===== src/rtl/pwm_capture.sv =====
// pwm_capture: measures the period and high time of an external PWM input in
// clk cycles and exposes the results on a simple register bus.
//
// Bus handshake: a write takes effect on the clk edge where bus_we is high
// (one cycle per write, no wait states). bus_rdata is combinational from
// bus_addr and always valid; there is no read strobe and no backpressure.
module pwm_capture #(
    parameter int          CNT_W   = 32,
    parameter logic [31:0] TMO_RST = 32'd1_000_000
) (
    input  logic        clk,
    input  logic        rst,
    input  logic        bus_we,
    input  logic [31:0] bus_addr,
    input  logic [31:0] bus_wdata,
    output logic [31:0] bus_rdata,
    input  logic        pwm_in,
    output logic        irq
);

    typedef enum logic [1:0] {
        IDLE  = 2'd0,
        ARMED = 2'd1,
        RUN   = 2'd2
    } state_e;

    localparam logic [CNT_W-1:0] CNT_MAX  = {CNT_W{1'b1}};
    localparam logic [CNT_W-1:0] CNT_ONE  = CNT_W'(1);
    localparam logic [CNT_W-1:0] TMO_INIT = TMO_RST[CNT_W-1:0];

    state_e           state_q, state_d;
    logic             s1_q, s1_d, s2_q, s2_d, prev_q, prev_d;
    logic [CNT_W-1:0] cnt_q, cnt_d;
    logic [CNT_W-1:0] hi_lat_q, hi_lat_d;
    logic [CNT_W-1:0] period_q, period_d;
    logic [CNT_W-1:0] high_q, high_d;
    logic [CNT_W-1:0] tmo_reg_q, tmo_reg_d;
    logic             valid_q, valid_d;
    logic             tmo_flag_q, tmo_flag_d;
    logic             en_q, en_d;
    logic             irq_en_q, irq_en_d;

    logic             rise, fall;
    logic [CNT_W-1:0] cnt_inc;
    logic [CNT_W-1:0] wdata_cnt;
    logic [2:0]       reg_sel;
    logic             wr_ctrl, wr_status, wr_tmo;
    logic             measuring, do_capture, do_hi_latch, do_timeout;
    logic             unused_bus_bits;

    // Address bits outside [4:2] and data bits beyond the register widths are ignored.
    assign unused_bus_bits = ^{bus_addr[31:5], bus_addr[1:0], bus_wdata};

    // Edge detection on the synchronized input, saturating count+1 and bus decode.
    always_comb begin
        rise      = s2_q & ~prev_q;
        fall      = ~s2_q & prev_q;
        cnt_inc   = (cnt_q == CNT_MAX) ? cnt_q : cnt_q + CNT_ONE;
        wdata_cnt = bus_wdata[CNT_W-1:0];
        reg_sel   = bus_addr[4:2];
        wr_ctrl   = bus_we && (reg_sel == 3'd0);
        wr_status = bus_we && (reg_sel == 3'd3);
        wr_tmo    = bus_we && (reg_sel == 3'd4);
    end

    // FSM state register.
    always_ff @(posedge clk) begin
        if (rst) state_q <= IDLE;
        else     state_q <= state_d;
    end

    // FSM next state: first rise arms, second rise starts running; timeout or disable drops to IDLE.
    always_comb begin
        state_d = state_q;
        if (!en_q) begin
            state_d = IDLE;
        end else begin
            case (state_q)
                IDLE:    if (rise) state_d = ARMED;
                ARMED:   if (rise) state_d = RUN;
                         else if (do_timeout) state_d = IDLE;
                RUN:     if (do_timeout) state_d = IDLE;
                default: state_d = IDLE;
            endcase
        end
    end

    // FSM outputs: capture strobes, only while enabled and measuring.
    always_comb begin
        measuring   = en_q && (state_q != IDLE);
        do_capture  = measuring && rise;
        do_hi_latch = measuring && fall;
        do_timeout  = measuring && !rise && (cnt_inc >= tmo_reg_q);
    end

    // Datapath next values: counter, latches, captures, W1C flags (set wins) and control registers.
    always_comb begin
        s1_d       = pwm_in;
        s2_d       = s1_q;
        prev_d     = s2_q;
        cnt_d      = cnt_q;
        if (en_q) cnt_d = rise ? '0 : cnt_inc;
        hi_lat_d   = do_hi_latch ? cnt_inc : hi_lat_q;
        period_d   = do_capture ? cnt_inc : period_q;
        high_d     = do_capture ? hi_lat_q : high_q;
        valid_d    = do_capture | (valid_q & ~(wr_status & bus_wdata[0]));
        tmo_flag_d = do_timeout | (tmo_flag_q & ~(wr_status & bus_wdata[1]));
        en_d       = wr_ctrl ? bus_wdata[0] : en_q;
        irq_en_d   = wr_ctrl ? bus_wdata[1] : irq_en_q;
        tmo_reg_d  = tmo_reg_q;
        if (wr_tmo) tmo_reg_d = (wdata_cnt == '0) ? CNT_ONE : wdata_cnt;
    end

    // Datapath registers.
    always_ff @(posedge clk) begin
        if (rst) begin
            s1_q       <= 1'b0;
            s2_q       <= 1'b0;
            prev_q     <= 1'b0;
            cnt_q      <= '0;
            hi_lat_q   <= '0;
            period_q   <= '0;
            high_q     <= '0;
            valid_q    <= 1'b0;
            tmo_flag_q <= 1'b0;
            en_q       <= 1'b0;
            irq_en_q   <= 1'b0;
            tmo_reg_q  <= TMO_INIT;
        end else begin
            s1_q       <= s1_d;
            s2_q       <= s2_d;
            prev_q     <= prev_d;
            cnt_q      <= cnt_d;
            hi_lat_q   <= hi_lat_d;
            period_q   <= period_d;
            high_q     <= high_d;
            valid_q    <= valid_d;
            tmo_flag_q <= tmo_flag_d;
            en_q       <= en_d;
            irq_en_q   <= irq_en_d;
            tmo_reg_q  <= tmo_reg_d;
        end
    end

    // Read mux; unmapped addresses and unused upper bits read 0.
    always_comb begin
        bus_rdata = '0;
        case (reg_sel)
            3'd0:    bus_rdata[1:0] = {irq_en_q, en_q};
            3'd1:    bus_rdata[CNT_W-1:0] = period_q;
            3'd2:    bus_rdata[CNT_W-1:0] = high_q;
            3'd3:    bus_rdata[2:0] = {s2_q, tmo_flag_q, valid_q};
            3'd4:    bus_rdata[CNT_W-1:0] = tmo_reg_q;
            default: ;
        endcase
    end

    assign irq = valid_q & irq_en_q;

endmodule

===== config.mk =====
export PLATFORM = ihp-sg13g2
export DESIGN_NAME = pwm_capture
export DESIGN_NICKNAME = d
export VERILOG_FILES = /design/src/rtl/pwm_capture.sv
export SDC_FILE = /design/constraint.sdc
export NUM_CORES = 1
export LEC_CHECK = 0
export BUFFER_PORTS_ARGS = -buffer_cell sg13g2_buf_2
export CORE_MARGIN = 20
export CORE_UTILIZATION = 58
export CTS_CLUSTER_DIAMETER = 200
export DETAILED_ROUTE_END_ITERATION = 12
export PLACE_DENSITY = 0.8
export SLEW_MARGIN = 30
export SYNTH_ARGS = -nofsm -noshare
export SYNTH_HDL_FRONTEND = slang
export SYNTH_SLANG_ARGS = --single-unit

===== constraint.sdc =====
create_clock -name clk -period 2.4 [get_ports clk]
set_clock_uncertainty 0.2 [all_clocks]
set_input_delay 0 -clock clk [delete_from_list [all_inputs] [get_ports clk]]
set_output_delay 0 -clock clk [all_outputs]
set_load 0.01 [all_outputs]

==> results of run 1 <==
[logic make-up after synthesis]
family                    synth area share [%]
and+or+nand+nor                           26.8
DFF                                       45.1
buffers and inverters                     7.13
xor gates and xnor gates                  1.34
muxes                                     1.48
other                                   0.0395
AOI/OAI and AO/OA                         18.2
[layout by cell type (no fill, tap or decap), types with 6 or more instances in the layout]
master         Yosys  routed
dlygate4sd3_1      0      71
nor2_1           123     121
a221oi_1          18      18
mux2_1            15      15
buf_8              2      38
nand2_1          256     255
xnor2_1           11      11
or2_1             20      20
a22oi_1           61      61
buf_16             0      16
dfrbpq_1         169     166
nor3_1            35      34
nand2b_1          12      12
a21oi_1          175     172
a21o_1             8       8
o21ai_1           80      80
xor2_1             6       6
nor4_1            27      19
buf_2             19      89
nand3_1           34      34
nand4_1           33      33
tiehi              1     169
and2_1            14      13
nor2b_1           12      12
nor4_2             2      10
buf_1            102     182
and4_1             6       6
inv_1             43      52
[routing by layer]
metal | GRT usage (%) | part of all wire (%)
Metal2 | 34.8 | 51
Metal3 | 16.4 | 37
Metal4 | 2.19 | 13
Metal5 | 0 | 0.17
[through the flow]
stage               power, mW  cells  TNS, ps
finish                   7.07   1756    -39.4
global route             7.23   1756     -128
CTS                      7.04   1734        0
detailed placement       4.06   1603        0
global placement         4.05   1603        0
floorplan                3.98   1478        0
[worst max-delay path: stages (launching register included)]
cell and delay [ps]:
dfrbpq_1 220, nand3_1 220, buf_1 170, or4_1 210, buf_4 100, nor3_2 160
buf_8 140, nor2_2 50, xor2_1 110, and4_1 100, a221oi_1 260, o21ai_1 160
a21o_1 140, a21oi_1 60
[state kept, by name, indices dropped and copies added (netlist names)]
| name | cells |
|---|---|
| tmo_flag_q | 1 |
| en_q | 1 |
| cnt_q | 32 |
| tmo_reg_q | 32 |
| prev_q | 1 |
| irq_en_q | 1 |
| hi_lat_q | 32 |
| high_q | 32 |
| state_q | 2 |
| valid_q | 1 |
| period_q | 32 |
| s1_q | 1 |
| prev_d | 1 |
[what timing repair did]
item                                   CTS  global route
pin swaps                                2            24
endpoints found under the hold margin   61             0
resized for setup                        1            32
hold buffers                            71             0
setup buffers                            2            22
setup endpoints to repair                2             3
[where the power goes]
part	switching (mW)	total, mW	internal (mW)
sequential	0.0162	3.83	3.82
clock	0.975	2.96	1.99
combinational	0.156	0.273	0.117
[worst min path at each step]
stage | start | endpoint | slack, ps | cells after the start
after floorplan | pwm_in | s1_q$_SDFF_PP0_ | -110 | 1
after global placement | rst | tmo_reg_q[30]$_SDFFE_PP0P_ | -40 | 2
after detailed placement | rst | tmo_reg_q[30]$_SDFFE_PP0P_ | -40 | 2
after CTS | bus_wdata[31] | tmo_reg_q[31]$_SDFFE_PP0P_ | 4 | 4
after global routing | bus_wdata[31] | tmo_reg_q[31]$_SDFFE_PP0P_ | 2 | 4
final | bus_wdata[26] | tmo_reg_q[26]$_SDFFE_PP0P_ | 30 | 4
[cell type report]
class                      count  area [µm²]
clock buffer                  49        1500
clock inverter                 9        49.0
fill                        1304        7210
inverter                      43         234
multi-input combinational    966        8910
sequential                   169        8280
tie                          169        1230
timing repair buffer         351        3460
==> results.md, run 1 <==
* Status: finished with violations
* Violated checks: max-fanout violations, negative setup slack
* Worst EP required at 2450 ps
* GPL Wtd Cong at 0.531
* Placed Area at 20600 µm²
* IO Count at 101
* Die Wd at approximately 220 µm
* Max Cap Viol at 0
* Post-synth cell types at 34
* Final core occ at 76.6%
* GRT Util Overall at 12.8%
* Metal2 Routed Length at about 24000 µm
* Tmin final at 2420 ps
* Worst Hold Class: in -> reg
* DIE AREA at 47500 µm²
* Mapped cell area at 18400 µm²
* Reg2reg setup slack at -20 ps
* Vias/cell at 6.29
* Most frequent cell after synthesis: nand2_1
* Pwr dens at 299 nW/µm²
* CTS Buf Count at 49
* Worst Setup EP: state_q[0]$_SDFFE_PP0P_
* Tap cells at 0
* Synth top area share at 45.1%
* CP Launch Type: flop
* DRT antenna net count at 0
* Nets@finish at 1817
* Worst vdd ir at ~0.0053 V
* DRC Markers at 0
* Core area at 30900 µm²
* Arrival time worst endpoint at 2470 ps
* Ant diodes at 0
* Metal3 routed WL at about 17000 µm
* Drt pass-1 iters at 5
* HPWL after DPL at 34100 µm
* Worst r2r src: cnt_q[5]$_SDFFE_PP0P_
* GRT overflow at 0
* Clock Path Buffers at 3
* Sequential fraction of the synthesis area at between 40 and 50%
* Area grow syn2layout at 28.8%
* CTS tree: built
* Pre-CTS setup slack at 23.9 ps
* Slew margin rel. at 75.5%
* Setup violators final at 3
* Post-Route WL at between 40000 and 50000 µm
* Warnings from Yosys at 1
* Final Worst Setup Slack at -15.3 ps
* Htree depth at 5
* Number of synthesized register bits at 169
* Crit path from: cnt_q[5]$_SDFFE_PP0P_
* Final hold vios at 0
* Fin crit share at 101%
* Port bufs at 71
* Max-slew violations at 0
* Wire per inst at 26.9 µm
* # clock sinks at 169
* Share of layout cells above drive strength 1 at 9.74%
* Largest net degree at the start of global routing at 17
* Worst-Skew Late Latency at between 300 and 400 ps
* CTS clock-pin slew for the worst setup and hold paths at ~30 ps
* Initial antenna violation count at 0
* Max-fanout violation count at 1
* Synth area leaders: dfrbpq_1, nand2_1, a21oi_1
* Top_reg_cell synth: dfrbpq_1
* Max Fclk at 414 MHz
* Top cells by count, synth: nand2_1, a21oi_1, dfrbpq_1
* Leading area contributor after synthesis: dfrbpq_1
* Final Hold Slack at 27.3 ps
* Reg2reg path depth at 13
* Row cnt at 46
* Vias in the first global route at approximately 10k
* Die Height at between 200 and 250 µm
* Reg-to-reg endpoint: state_q[0]$_SDFFE_PP0P_
* Vias at around 11k
* Pleak at 607 nW
* First-pass GRT wire length at 70500 µm
* Post-Syn Instances at 1310
* Setup crit end kind: flop
* Worst Path Max Fanout at 7
* Final instance area at roughly 24000 µm²
* WL Metal4 at 5940 µm
* Critical path type: reg -> reg
* Clock Tree Root: buf_8
* Initial Utilization at 59.5%
* Worst-margin pin slew at 614 ps
* Avg Cell Area, Syn at 14.0 µm²
* Initial DRC count at 860
(Power assumes the default switching activity.)
==> run 2, diff against run 1 <==
--- a/config.mk
+++ b/config.mk
@@ -7,10 +7,10 @@
 export LEC_CHECK = 0
 export BUFFER_PORTS_ARGS = -buffer_cell sg13g2_buf_2
 export CORE_MARGIN = 20
-export CORE_UTILIZATION = 58
+export CORE_UTILIZATION = 54
 export CTS_CLUSTER_DIAMETER = 200
 export DETAILED_ROUTE_END_ITERATION = 12
-export PLACE_DENSITY = 0.8
+export PLACE_DENSITY = 0.78
 export SLEW_MARGIN = 30
 export SYNTH_ARGS = -nofsm -noshare
 export SYNTH_HDL_FRONTEND = slang
==> constraint.sdc (replaced) <==
create_clock -name clk -period 2.1 [get_ports clk]
set_clock_uncertainty 0.2 [all_clocks]
set_input_delay 0 -clock clk [delete_from_list [all_inputs] [get_ports clk]]
set_output_delay 0 -clock clk [all_outputs]
set_load 0.01 [all_outputs]
==> run 2 against run 1 <==
Effect of this change: the flow still finishes with violations (max-fanout violations, negative setup slack); via count increased by 2.6%; critical path type unchanged; flip-flop and latch count unchanged; sequential power is 14% higher; non-clock buffer count rose by 85; count of clock-buffer cells in the layout is the same; maximum frequency rose by 7.0%; sequential share of layout area shrank 0.89 points; die area grew 6.0%; clock power up 13%.
==> results.md, run 2 (same netlist as run 1, synthesis figures left out) <==
* Status: finished with violations
* Violated checks: max-fanout violations, negative setup slack
* CP delay by family, top: compound AO/OA/AOI/OAI gates
* Ant diodes at 0
* Max-slew violations at 0
* IO Count at 101
* CTS clock-pin slew for the worst setup and hold paths at 30 ps
* Final core occ at 72.6%
* Fin crit share at 108%
* # clock sinks at 169
* Arrival time worst endpoint at 2310 ps
* Worst r2r src: cnt_q[5]$_SDFFE_PP0P_
* Core area at between 30000 and 40000 µm²
* Drt pass-1 iters at 5
* Final Worst Setup Slack at -158 ps
* Switch share at 15.9%
* Internal Power at 6.77 mW
* Row cnt at 48
* Initial Utilization at 55.0%
* Clock Path Buffers at 3
* RSZ-0062 raised after global routing: true
* Most common cell after layout, fill and taps aside: buf_1
* CP peak stage delay at 200 ps
* Vias at around 11k
* Die Wd at about 220 µm
* HPWL after DPL at 35400 µm
* Vias/cell at a little over 6
* Max Cap Viol at 0
* DIE AREA at 50400 µm²
* CTS Buf Count at 49
* Largest net degree at the start of global routing at 17
* DRT antenna net count at 0
* Setup violators final at 3
* Final hold vios at 0
* Clock Tree Root: buf_8
* Area grow syn2layout at 32.1%
* GPL Wtd Cong at around 0.54
* Htree depth at 5
* Worst path slowest cell: a221oi_1
* Crit path top cell by count: buf_1
* Port bufs at 71
* First-pass GRT wire length at ~73000 µm
* Combinational share of power at 3.9%
* Commonest cells after routing, fill and taps aside: buf_1, nand2_1, a21oi_1, tiehi, dfrbpq_1
* Worst EP required at 2160 ps
* Hold Path Depth at 4
* Critical path type: reg -> reg
* CP cell instances: buf_1 -> nand4_1 -> buf_1 -> buf_1 -> nor4_2 -> a22oi_1 -> a221oi_1 -> buf_1 -> nand4_1 -> a221oi_1 -> o21ai_1 -> a21oi_2 -> a21o_1
* Switching power at 1.28 mW
* Final non-filler cell total at around 1.8k
* Initial antenna violation count at 0
* Share of layout cells above drive strength 1 at 9.56%
* Post-Route WL at 46700 µm
* Placed insts at 1678
* Clock share of power at about two fifths
* Tap cells at 0
* CP Launch Type: flop
* CTS tree: built
* Reg-to-reg endpoint: state_q[1]$_SDFFE_PP0P_
* Max-fanout violation count at 1
* Pleak at 720 nW
* Worst Hold Class: in -> reg
* Setup crit end kind: flop
* Final Hold Slack at 26.4 ps
* Setup TNS at -454 ps
* Worst-Skew Late Latency at 370 ps
* GRT overflow at 0
* CP bufs+invs at 4
* DRC Markers at 0
* Worst-margin pin slew at 477 ps
* Reg2reg setup slack at -160 ps
* GRT Util Overall at 12.2%
* Vias in the first global route at 10.9k
* Nets@finish at 1902
* Worst Path Max Fanout at 3
* Hold EP: tmo_reg_q[30]$_SDFFE_PP0P_
* Hold path start: bus_wdata[30]
* Initial DRC count at about 820
* Pwr dens at 331 nW/µm²
* Slew margin rel. at 81.0%
* Max Fclk at 443 MHz
* Worst vdd ir at 0.0171 V
* Reg2reg path depth at 13
* Flop pwr share at 54.4%
* Tmin final at 2260 ps
* Die Height at 224 µm
* Wire per inst at between 20 and 30 µm
[run 2: power groups by stage]
stage | sequential (mW) | combinational, mW | clock [mW]
after global placement | 4.41 | 0.219 | 0
after global routing | 4.38 | 0.344 | 3.52
after CTS | 4.38 | 0.300 | 3.37
final | 4.38 | 0.315 | 3.35
after detailed placement | 4.41 | 0.223 | 0
after floorplan | 4.40 | 0.140 | 0
[run 2: repair_timing]
item	CTS	global route
hold buffers	73	0
setup buffers	23	11
endpoints found under the hold margin	83	0
setup endpoints to repair	3	10
pin swaps	19	8
gates resized for setup	9	10
[run 2: worst min-delay path: stages]
cell,delay [ps]
dlygate4sd3_1,370
buf_2,100
nand2_1,40
a21oi_1,50
[run 2: final cells by class]
class | count | area [µm²]
Clock inverter | 9 | 49.0
Timing Repair Buffer | 436 | 4080
Fill cell | 1542 | 9160
Inverter | 43 | 234
Multi-Input combinational cell | 966 | 8910
Tie cell | 169 | 1230
Sequential cell | 169 | 8280
Clock buffer | 49 | 1500
[run 2: metrics by stage]
| step | cell area [µm²] | total power, mW | setup WS (ps) |
|---|---|---|---|
| floorplan | 19600 | 4.54 | 6.09 |
| global placement | 21200 | 4.63 | -96.5 |
| detailed placement | 21200 | 4.64 | -151 |
| CTS | 24100 | 8.04 | -25.3 |
| global route | 24300 | 8.24 | -230 |
| finish | 24300 | 8.05 | -158 |
[run 2: worst max-delay path by stage]
stage / startpoint / endpoint / cells after the start
CTS: cnt_q[3]$_SDFFE_PP0P_ / state_q[1]$_SDFFE_PP0P_ / 13
floorplan: cnt_q[9]$_SDFFE_PP0P_ / state_q[1]$_SDFFE_PP0P_ / 13
detailed placement: cnt_q[10]$_SDFFE_PP0P_ / state_q[1]$_SDFFE_PP0P_ / 11
global route: cnt_q[8]$_SDFFE_PP0P_ / tmo_flag_q$_SDFF_PP0_ / 14
finish: cnt_q[5]$_SDFFE_PP0P_ / state_q[1]$_SDFFE_PP0P_ / 13
global placement: cnt_q[11]$_SDFFE_PP0P_ / state_q[1]$_SDFFE_PP0P_ / 11
[run 2: routing by layer]
| metal | wire length, µm | vias up | part of all wire, % | GRT usage, % |
|---|---|---|---|---|
| Metal4 | 4860 | 2 | 10 | 1.46 |
| Metal3 | 17600 | 659 | 38 | 16.3 |
| Metal2 | 24300 | 5131 | 52 | 33.3 |
| Metal5 | 18 | - | 0.039 | 0 |
| Metal1 | - | 5537 | - | - |
